## config.mk

```make
export PLATFORM = ihp-sg13g2
export DESIGN_NAME = int_div_recon
export DESIGN_NICKNAME = d
export VERILOG_FILES = /design/src/rtl/int_div_recon.sv
export SDC_FILE = /design/constraint.sdc
export NUM_CORES = 1
export LEC_CHECK = 0
export BUFFER_PORTS_ARGS = -buffer_cell sg13g2_buf_2
export CAP_MARGIN = 10
export CORE_ASPECT_RATIO = 0.9
export CORE_MARGIN = 20
export CORE_UTILIZATION = 50
export CTS_CLUSTER_DIAMETER = 80
export DETAILED_ROUTE_END_ITERATION = 10
export GPL_TIMING_DRIVEN = 0
export PLACE_DENSITY_LB_ADDON = 0.1
export RECOVER_POWER = 100
export SLEW_MARGIN = 20
export SYNTH_ARGS = -nofsm -noshare
export SYNTH_HDL_FRONTEND = slang
export SYNTH_SLANG_ARGS = --single-unit
```

## constraint.sdc

```tcl
create_clock -name clk -period 3 [get_ports clk]
set_input_delay 0 -clock clk [delete_from_list [all_inputs] [get_ports clk]]
set_output_delay 0 -clock clk [all_outputs]
set_load 0.005 [all_outputs]
```

## src/rtl/int_div_recon.sv

```systemverilog
// Rebuilds a 64-bit dividend from quotient, divisor and remainder: quo*div + mod (unsigned).
// Radix-2 shift-add multiply over W cycles, then one cycle to add the remainder.
module int_div_recon #(
  parameter int unsigned W     = 32,
  parameter int unsigned CNT_W = 5
) (
  input  logic           clk,
  input  logic           rst_n,
  input  logic           start,
  input  logic [W-1:0]   quo,
  input  logic [W-1:0]   div,
  input  logic [W-1:0]   mod,
  output logic           busy,
  output logic           done,
  output logic [2*W-1:0] dividend,
  output logic           mod_ok,
  output logic           div_zero
);

  typedef enum logic [1:0] {StIdle, StMul, StAdd, StDone} state_e;

  state_e           state_q;
  logic [CNT_W-1:0] cnt_q;
  logic [W-1:0]     div_q;
  logic [W-1:0]     mod_q;
  logic [2*W-1:0]   prod_q;
  logic [2*W-1:0]   prod_next;
  logic [W:0]       sum;

  // Upper half accumulates the divisor with a carry bit; the whole product shifts right each step.
  always_comb begin
    sum       = {1'b0, prod_q[2*W-1:W]} + {1'b0, div_q};
    prod_next = prod_q[0] ? {sum, prod_q[W-1:1]} : (prod_q >> 1);
  end

  always_ff @(posedge clk or negedge rst_n) begin
    if (!rst_n) begin
      state_q  <= StIdle;
      cnt_q    <= '0;
      div_q    <= '0;
      mod_q    <= '0;
      prod_q   <= '0;
      busy     <= 1'b0;
      done     <= 1'b0;
      dividend <= '0;
      mod_ok   <= 1'b0;
      div_zero <= 1'b0;
    end else begin
      unique case (state_q)
        StIdle: begin
          if (start) begin
            div_q    <= div;
            mod_q    <= mod;
            prod_q   <= {{W{1'b0}}, quo};
            cnt_q    <= '0;
            mod_ok   <= (mod < div);
            div_zero <= (div == '0);
            busy     <= 1'b1;
            state_q  <= StMul;
          end
        end
        StMul: begin
          prod_q <= prod_next;
          cnt_q  <= cnt_q + CNT_W'(1);
          if (cnt_q == CNT_W'(W - 1)) begin
            state_q <= StAdd;
          end
        end
        StAdd: begin
          dividend <= prod_q + {{W{1'b0}}, mod_q};
          done     <= 1'b1;
          busy     <= 1'b0;
          state_q  <= StDone;
        end
        StDone: begin
          done    <= 1'b0;
          state_q <= StIdle;
        end
        default: state_q <= StIdle;
      endcase
    end
  end

endmodule
```

==> flow_metrics.tcl, run 1 <==
set metrics [dict create \
    diodes 0 \
    routabilityCongestion 0.534 \
    drive_gt1_frac 0.0941 \
    drv_cap 0 \
    cts.sinks 203 \
    clkPwrFrac 0.171 \
    finalSetupViolCount 6 \
    fin_util 0.640 \
    clock_latency_ns 0.31 \
    dieArea_mm2 0.0644 \
    fillers 2278 \
    tightest_slew_ns 0.353 \
    drt-total-wl_mm 59.6 \
    grtUsageTotal 0.120 \
    power_frac_comb 0.423 \
    area_growth_syn_to_layout_pct 23.9 \
    r2r_end "prod_q[63]$_DFFE_PN0P_" \
    fin_skew_ns 0.00833 \
    worstPathArrival_ns 3.28 \
    drtAntennaViolNets 0 \
    leakage_uw 1.17 \
    crit_start "prod_q[32]$_DFFE_PN0P_" \
    fin_crit_ns 3.08 \
    postSynthCellCount 1531 \
    hold_viol_final 0 \
    synth_flop_cell "dfrbpq_1" \
    power.internal_uw 9120 \
    cp-start-kind "flop" \
    fmax_mhz 325 \
    place_ws_ns -0.516 \
    nets 2063 \
    synth_area_per_cell_um2 14.9 \
    grt_setup_unrepaired "yes" \
    rows 52 \
    worstPathRequired_ns 3.20 \
    vias_per_cell 6.19 \
    cp-end-kind "flop" \
    dp_hpwl_mm 46.4 \
    hold-path-cell-count 4 \
    die_h_um 243 \
    crit_fanout 5 \
    crit_end "prod_q[63]$_DFFE_PN0P_" \
    dr.first_iter.drc_count 589 \
    layout_setup_ws_ns -0.0789 \
    rrSetupSlack_ns -0.08 \
    htree_levels 2 \
    final_cell_mix "buf_1 (309), nand2_1 (231), o21ai_1 (204), dfrbpq_1 (199), buf_2 (116)" \
    synth.ff_latch_count 203 \
    power.density_mw_per_mm2 479 \
    first_global_vias 12273 \
    antenna_found_initial 0 \
    layout_commonest_cell "buf_1" \
    die_w_um 265 \
    cts_buffers 31 \
    seq_power_share 0.406 \
    switching_power_uw 4430 \
    synthesis.area_mm2 0.0229 \
    violations "setup timing" \
    grt_first_pass_wirelength_mm 88.8 \
    area.sequential_mm2 0.00995 \
    start_util 0.516 \
    drcViolationCount 0 \
    reg2regPathDepth 24 \
    netSwitchingFraction 0.327 \
    cts_buffer_depth 3 \
    dr.pass1.iters 4 \
    run_status "finished with violations" \
    drv_fanout 0 \
    clk_pin_slew_ns 0.03 \
    multi_input_area_mm2 0.0116 \
    taps 0 \
    ys_seq_area_frac 0.435 \
    grt_max_degree 9 \
    syn_nets 1630 \
    ir_drop_v 0.0116 \
    synth_cell_type_count 34 \
    ctsRootBufferMaster "buf_8" \
    num_vias 12169 \
    wl_per_cell_um 30.3 \
    slew_headroom 0.859 \
    min-delay-path-class "input pin to flop" \
    core_mm2 0.0442 \
    port_buffers 165 \
    grt.overflow.total 0 \
    path_class "flop to flop" \
    r2r_start "prod_q[32]$_DFFE_PN0P_" \
    tritoncts "built" \
    yosys_warnings 1 \
    drv_slew 0 \
    boundaryPins 167 \
    period_share 1.03 \
]
==> worst max-delay path, cell delays in order, from the launching register on <==
cell and delay (ns):
dfrbpq_1 0.19, buf_8 0.08, a22oi_1 0.09, o21ai_1 0.19, buf_2 0.14, nand2_2 0.06
a221oi_1 0.13, buf_2 0.13, a221oi_1 0.08, buf_2 0.10, buf_1 0.07, a21o_1 0.12
a221oi_1 0.16, buf_2 0.13, a221oi_1 0.14, nor3_1 0.15, o21ai_1 0.11, buf_4 0.11
a22oi_1 0.14, nor4_2 0.09, o21ai_1 0.18, buf_1 0.11, nand3_1 0.08, o21ai_1 0.07
a21o_1 0.12
==> worst min path at each step <==
stage | endpoint | start
2_1_floorplan | busy$_DFFE_PN0P_ | rst_n
3_3_place_gp | div_q[12]$_DFFE_PN0P_ | div[12]
3_5_place_dp | mod_q[28]$_DFFE_PN0P_ | mod[28]
4_1_cts | prod_q[31]$_DFFE_PN0P_ | quo[31]
5_1_grt | prod_q[31]$_DFFE_PN0P_ | quo[31]
6_report | prod_q[31]$_DFFE_PN0P_ | quo[31]
==> metal layers <==
| metal | vias to the layer above | wire [µm] | track usage |
|---|---|---|---|
| Metal1 | 6178 | - | - |
| Metal2 | 5659 | 29200 | 0.281 |
| Metal3 | 323 | 27900 | 0.203 |
| Metal4 | 9 | 2370 | 0.00195 |
| Metal5 | - | 83 | 0 |
==> cells in the mapped netlist, types with 24 or more instances <==
| library cell | n | area [µm²] |
|---|---|---|
| o21ai_1 | 204 | 1850 |
| nand2b_1 | 25 | 227 |
| nor3_1 | 30 | 272 |
| a21o_1 | 24 | 305 |
| a21oi_1 | 87 | 789 |
| nand4_1 | 24 | 261 |
| buf_1 | 110 | 798 |
| mux2_1 | 60 | 1090 |
| nand2_1 | 233 | 1690 |
| nor2_1 | 91 | 660 |
| inv_1 | 72 | 392 |
| dfrbpq_1 | 203 | 9940 |
| xor2_1 | 48 | 697 |
| xnor2_1 | 100 | 1450 |
| nand3_1 | 34 | 308 |
| and2_1 | 37 | 336 |
==> power groups by stage <==
| stage | Clock [µW] | Combinational [µW] | Sequential, µW |
|---|---|---|---|
| floorplan | 0 | 4120 | 5410 |
| global route | 2410 | 6310 | 5570 |
| CTS | 2320 | 5660 | 5480 |
| finish | 2320 | 5730 | 5500 |
| global placement | 0 | 5130 | 5530 |
| detailed placement | 0 | 5380 | 5510 |
==> repair_timing <==
action                     4_1_cts  5_1_grt
hold buffers                    96        0
resized for setup                7       22
setup endpoints to repair       22       26
hold endpoints to repair        99        0
pin swaps                       27       29
setup buffers                   37       15
==> stage by stage <==
step | total power (µW) | std cells | hold WS, ns | setup TNS, ns | cell area [µm²]
after floorplan | 9530 | 1531 | 0.0956 | 0 | 22900
after global placement | 10700 | 1696 | 0.186 | -3.58 | 24300
after detailed placement | 10900 | 1795 | 0.196 | -5.21 | 25100
after CTS | 13500 | 1962 | 0.00560 | 0 | 28400
after global routing | 14300 | 1966 | 0.0124 | -3.48 | 28300
final | 13600 | 1966 | 0.0360 | -0.256 | 28300
==> cells by family (layout without fill, tap and decap cells) <==
family          after synthesis  in the layout  share of synthesized area
flops                       203            203                      0.435
buf+inv                     201            636                     0.0620
mux                          60             60                     0.0476
compound gates              362            362                      0.156
simple gates                557            557                      0.206
xor+xnor                    148            148                     0.0940
==> registers in the layout, indices dropped and copies added (netlist names) <==
signal / flops
mod_ok: 1
cnt_q: 5
busy: 1
dividend: 64
mod_q: 32
done: 1
prod_q: 64
div_zero: 1
state_q: 2
div_q: 32
==> layout make-up <==
type	instances	share of cell area
clock inverter	2	0.000577
multi-input combinational	1127	0.408
sequential	203	0.351
inverter	72	0.0138
timing repair buffer	404	0.143
buffer	125	0.0340
clock buffer	33	0.0490
Power figures use the tool's default switching activity.
==> inputs of run 2 (changes only) <==
--- a/config.mk
+++ b/config.mk
@@ -15,6 +15,7 @@
 export GPL_TIMING_DRIVEN = 0
 export PLACE_DENSITY_LB_ADDON = 0.1
 export RECOVER_POWER = 100
+export SKIP_CTS_REPAIR_TIMING = 1
 export SLEW_MARGIN = 20
 export SYNTH_ARGS = -nofsm -noshare
 export SYNTH_HDL_FRONTEND = slang
==> run 2 against run 1 <==
Effect of this change: non-clock buffer count is 5 higher; wire length is 0.65% higher; die area stayed put; worst hold slack better by 0.0021 ns; first-iteration DRC count is 10% higher; design area hardly changed; via count is 0.69% higher; the run still ends with setup timing unresolved; largest cell class unchanged; sequential share of layout area hardly changed; worst setup slack better by 0.077 ns; largest power group unchanged.
==> flow_metrics.tcl, run 2 (synthesis gave the netlist of run 1 again) <==
set metrics [dict create \
    cts.sinks 203 \
    dr.pass1.iters 5 \
    cts_buffers 31 \
    critPathTopFamily "compound AO/OA/AOI/OAI gates" \
    grt_setup_unrepaired "yes" \
    first_global_vias 11712 \
    fillers 2297 \
    diodes 0 \
    final_cell_mix "buf_1 (311), nand2_1 (231), o21ai_1 (204), dfrbpq_1 (199), buf_2 (121)" \
    cp_slowest_stage_delay_ns 0.20 \
    nets 2068 \
    hold_viol_final 0 \
    grtUsageTotal 0.116 \
    r2r_end "prod_q[63]$_DFFE_PN0P_" \
    violations "setup timing" \
    min-delay-path-class "input pin to flop" \
    cp-start-kind "flop" \
    core_mm2 0.0442 \
    hold-path-cell-count 4 \
    power.density_mw_per_mm2 478 \
    clk_pin_slew_ns 0.03 \
    start_util 0.516 \
    critPathSlowestCell "o21ai_1" \
    fmax_mhz 333 \
    wl_per_cell_um 30.4 \
    layout_commonest_cell "buf_1" \
    dieArea_mm2 0.0644 \
    fin_hold_ws_ns 0.0381 \
    slew_headroom 0.860 \
    finalSetupViolCount 1 \
    layout_setup_ws_ns -0.00168 \
    boundaryPins 167 \
    crit_end "prod_q[63]$_DFFE_PN0P_" \
    die_w_um 265 \
    worstPathArrival_ns 3.20 \
    crit_fanout 6 \
    run_status "finished with violations" \
    taps 0 \
    dr.first_iter.drc_count 650 \
    crit_start "prod_q[33]$_DFFE_PN0P_" \
    cts_buffer_depth 3 \
    drv_slew 0 \
    worstPathRequired_ns 3.19 \
    num_vias 12253 \
    r2r_start "prod_q[33]$_DFFE_PN0P_" \
    grt_first_pass_wirelength_mm 85.3 \
    antenna_found_initial 0 \
    wl_metal4_mm 2.46 \
    area_growth_syn_to_layout_pct 23.9 \
    top_regs "dividend: 64 flops, prod_q: 64 flops" \
    routabilityCongestion 0.534 \
    fin_skew_ns 0.00936 \
    tightest_slew_ns 0.351 \
    grt.overflow.total 0 \
    cp-end-kind "flop" \
    drv_cap 0 \
    rrSetupSlack_ns -0.002 \
    drtAntennaViolNets 0 \
    wl_metal2_mm 29.7 \
    reg2regPathDepth 23 \
    die_h_um 243 \
    path_class "flop to flop" \
    timing.critical_path.cells "buf_8, a22oi_1, o21ai_1, buf_1, nand2_2, a221oi_1, buf_2, a221oi_1, buf_2, a21o_1, a221oi_1, buf_2, buf_2, nand4_1, nand4_1, o21ai_1, buf_4, a22oi_1, nor4_1, o21ai_1, a21oi_1, o21ai_1, a21o_1" \
    dp_hpwl_mm 46.4 \
    leakage_uw 1.17 \
    grt_max_degree 9 \
    ctsRootBufferMaster "buf_8" \
    drv_fanout 0 \
    drt-total-wl_mm 60.0 \
    clock_latency_ns 0.31 \
    finalNonFillerCells 1971 \
    cp.depth 23 \
    ir_drop_v 0.0116 \
    drcViolationCount 0 \
    metal3RoutedLength_mm 27.8 \
    placed_cells 1795 \
    htree_levels 2 \
    drive_gt1_frac 0.0944 \
    rows 52 \
    port_buffers 165 \
    fin_crit_ns 3.00 \
    tritoncts "built" \
    vias_per_cell 6.22 \
    period_share 1.00 \
    fin_util 0.640 \
    cp.buffers_inverters 7 \
]
==> run 2: cell type report <==
type                            count  area [µm²]  area share
Timing Repair Buffer              408        4040       0.143
Clock inverter                      2        16.3    0.000577
Inverter                           72         392      0.0138
Multi-Input combinational cell   1127       11500       0.408
Buffer                            126         985      0.0348
Sequential cell                   203        9950       0.351
Clock buffer                       33        1390      0.0490
==> run 2: worst min-delay path by stage <==
stage                     startpoint                endpoint  slack [ns]
after floorplan                rst_n        busy$_DFFE_PN0P_         0.1
after global placement       div[12]   div_q[12]$_DFFE_PN0P_        0.19
after detailed placement     mod[28]   mod_q[28]$_DFFE_PN0P_        0.20
after CTS                    mod[28]   mod_q[28]$_DFFE_PN0P_       -0.13
after global routing         quo[31]  prod_q[31]$_DFFE_PN0P_        0.01
final                        quo[31]  prod_q[31]$_DFFE_PN0P_        0.04
==> run 2: power breakdown <==
group	internal [µW]	switching, µW
Clock	1470	840
Sequential	5100	406
Combinational	2550	3180
==> run 2: metrics by stage <==
stage,TNS (ns),area [µm²],power [µW],setup WS (ns)
after floorplan,0,22900,9530,0.348
after global placement,-3.58,24300,10700,-0.466
after detailed placement,-5.21,25100,10900,-0.516
after CTS,-5.85,26500,13200,-0.547
after global routing,-2.01,28300,14300,-0.209
final,-0.00168,28300,13600,-0.00168
==> run 2: worst reg2reg max path, stage by stage, from the launching register on <==
cell and delay (ns):
dfrbpq_1 0.19, buf_8 0.08, a22oi_1 0.09, o21ai_1 0.20, buf_1 0.13, nand2_2 0.07
a221oi_1 0.15, buf_2 0.14, a221oi_1 0.08, buf_2 0.11, a21o_1 0.13, a221oi_1 0.16
buf_2 0.13, buf_2 0.08, nand4_1 0.12, nand4_1 0.10, o21ai_1 0.07, buf_4 0.10
a22oi_1 0.15, nor4_1 0.09, o21ai_1 0.18, a21oi_1 0.11, o21ai_1 0.11, a21o_1 0.12
==> run 2: routing by layer <==
layer / global-route usage / vias to the layer above / share of wire
Metal4: 0.00101 / 6 / 0.041
Metal5: 0 / - / 0.00075
Metal3: 0.200 / 379 / 0.46
Metal1: - / 6191 / -
Metal2: 0.267 / 5677 / 0.49
==> inputs of run 3 (changes only) <==
--- a/config.mk
+++ b/config.mk
@@ -9,10 +9,11 @@
 export CAP_MARGIN = 10
 export CORE_ASPECT_RATIO = 0.9
 export CORE_MARGIN = 20
-export CORE_UTILIZATION = 50
+export CORE_UTILIZATION = 49
 export CTS_CLUSTER_DIAMETER = 80
 export DETAILED_ROUTE_END_ITERATION = 10
 export GPL_TIMING_DRIVEN = 0
+export HOLD_SLACK_MARGIN = 0.06
 export PLACE_DENSITY_LB_ADDON = 0.1
 export RECOVER_POWER = 100
 export SKIP_CTS_REPAIR_TIMING = 1
==> run 3 against run 2 <==
Effect of this change: die area up 1.7%; worst setup slack worse by 0.20 ns; global-route usage down 0.30 points; the flow still finishes with violations (setup timing); clock-buffer cell count up 1; register-to-register slack worse by 0.20 ns; wire length about the same; clock power up 2%; largest cell class unchanged; flip-flop and latch count unchanged.
==> flow_metrics.tcl, run 3 (synthesis gave the netlist of run 1 again) <==
set metrics [dict create \
    nets 2094 \
    core_mm2 0.0455 \
    drt-total-wl_mm 60.0 \
    dr.pass1.iters 5 \
    wl_per_cell_um 30.0 \
    grtUsageTotal 0.113 \
    die_h_um 245 \
    drcViolationCount 0 \
    crit_top_cell "buf_1" \
    rrSetupSlack_ns -0.20 \
    multi_input_area_mm2 0.0116 \
    drive_gt1_frac 0.0955 \
    reg2regPathDepth 33 \
    clk_pin_slew_ns 0.03 \
    worstPathRequired_ns 3.19 \
    dr.first_iter.drc_count 727 \
    layout_commonest_cell "buf_1" \
    drv_fanout 0 \
    leakage_uw 1.24 \
    diodes 0 \
    rows 53 \
    power_uw 13700 \
    r2r_start "mod_q[0]$_DFFE_PN0P_" \
    cp-end-kind "flop" \
    r2r_end "dividend[10]$_DFFE_PN0P_" \
    run_status "finished with violations" \
    cts.sinks 203 \
    tightest_slew_ns 0.368 \
    die_w_um 268 \
    cp_slowest_stage_delay_ns 0.22 \
    fin_skew_ns 0.0114 \
    period_share 1.07 \
    grt_max_degree 9 \
    fin_hold_ws_ns 0.265 \
    tritoncts "built" \
    final_cell_mix "buf_1 (340), nand2_1 (229), o21ai_1 (204), dfrbpq_1 (199), buf_2 (116)" \
    fillers 2385 \
    clock_latency_ns 0.31 \
    crit_start "mod_q[0]$_DFFE_PN0P_" \
    cp-start-kind "flop" \
    fmax_mhz 313 \
    port_buffers 165 \
    num_vias 12224 \
    grt_setup_unrepaired "yes" \
    drv_cap 0 \
    metal3RoutedLength_mm 27.9 \
    hold_viol_final 0 \
    grt.overflow.total 0 \
    final.setup.tns_ns -0.439 \
    cts_buffer_depth 3 \
    cts_buffers 32 \
    path_class "flop to flop" \
    drtAntennaViolNets 0 \
    area.sequential_mm2 0.00995 \
    first_global_vias 11696 \
    violations "setup timing" \
    slew_headroom 0.853 \
    power.density_mw_per_mm2 481 \
    taps 0 \
    crit_end "dividend[10]$_DFFE_PN0P_" \
    htree_levels 2 \
    dieArea_mm2 0.0655 \
    vias_per_cell 6.12 \
    critPathSlowestCell "a221oi_1" \
    boundaryPins 167 \
    wl_metal4_mm 2.53 \
    min-delay-path-class "input pin to asynchronous set/reset pin" \
    ctsRootBufferMaster "buf_8" \
    ir_drop_v 0.0181 \
    dp_hpwl_mm 46.4 \
    finalSetupViolCount 8 \
    worstPathArrival_ns 3.39 \
    crit_fanout 4 \
    layout_setup_ws_ns -0.200 \
    wl_metal2_mm 29.6 \
    routabilityCongestion 0.548 \
    grt_first_pass_wirelength_mm 85.3 \
    antenna_found_initial 0 \
    drv_slew 0 \
    top_regs "dividend: 64 flops, prod_q: 64 flops" \
    area_growth_syn_to_layout_pct 25.1 \
    start_util 0.502 \
    fin_crit_ns 3.20 \
    fin_util 0.628 \
]
-- run 3: metrics by stage --
step / cell area [µm²] / setup WS [ns] / std cells
6_report: 28600 / -0.200 / 1999
2_1_floorplan: 22900 / 0.348 / 1531
5_1_grt: 28600 / -0.458 / 1999
3_3_place_gp: 24300 / -0.513 / 1696
3_5_place_dp: 25100 / -0.526 / 1796
4_1_cts: 26500 / -0.545 / 1834
-- run 3: layer usage --
metal	GRT usage	share of wire	up-vias
Metal4	0.00261	0.042	4
Metal2	0.258	0.49	5649
Metal3	0.195	0.47	317
Metal5	0	0.00062	-
Metal1	-	-	6254
-- run 3: how the worst min path moves through the flow --
stage                                        end  slack, ns  cells past startpoint
after floorplan                 busy$_DFFE_PN0P_        0.1                      0
after global placement     mod_q[28]$_DFFE_PN0P_       0.19                      3
after detailed placement   div_q[12]$_DFFE_PN0P_       0.19                      3
after CTS                  div_q[12]$_DFFE_PN0P_      -0.14                      3
after global routing        mod_q[5]$_DFFE_PN0P_       0.25                      3
final                     prod_q[55]$_DFFE_PN0P_       0.27                      3
-- run 3: power breakdown --
group	internal, µW	switching (µW)
clock	1500	856
sequential	5100	410
combinational	2640	3230
total	9240	4500
-- run 3: final cells by class --
type,count,share of cell area
repair buffers,433,0.148
multi-input cells,1127,0.405
clock inverters,4,0.00114
clock buffers,34,0.0494
plain buffers,126,0.0339
flip-flops and latches,203,0.348
inverters,72,0.0137
-- run 3: critical path: cells and delay by family (launching register included) --
family	cells	cell delay, ns
compound gates	5	0.72
simple gates	2	0.26
flops	1	0.21
buf+inv	26	1.90
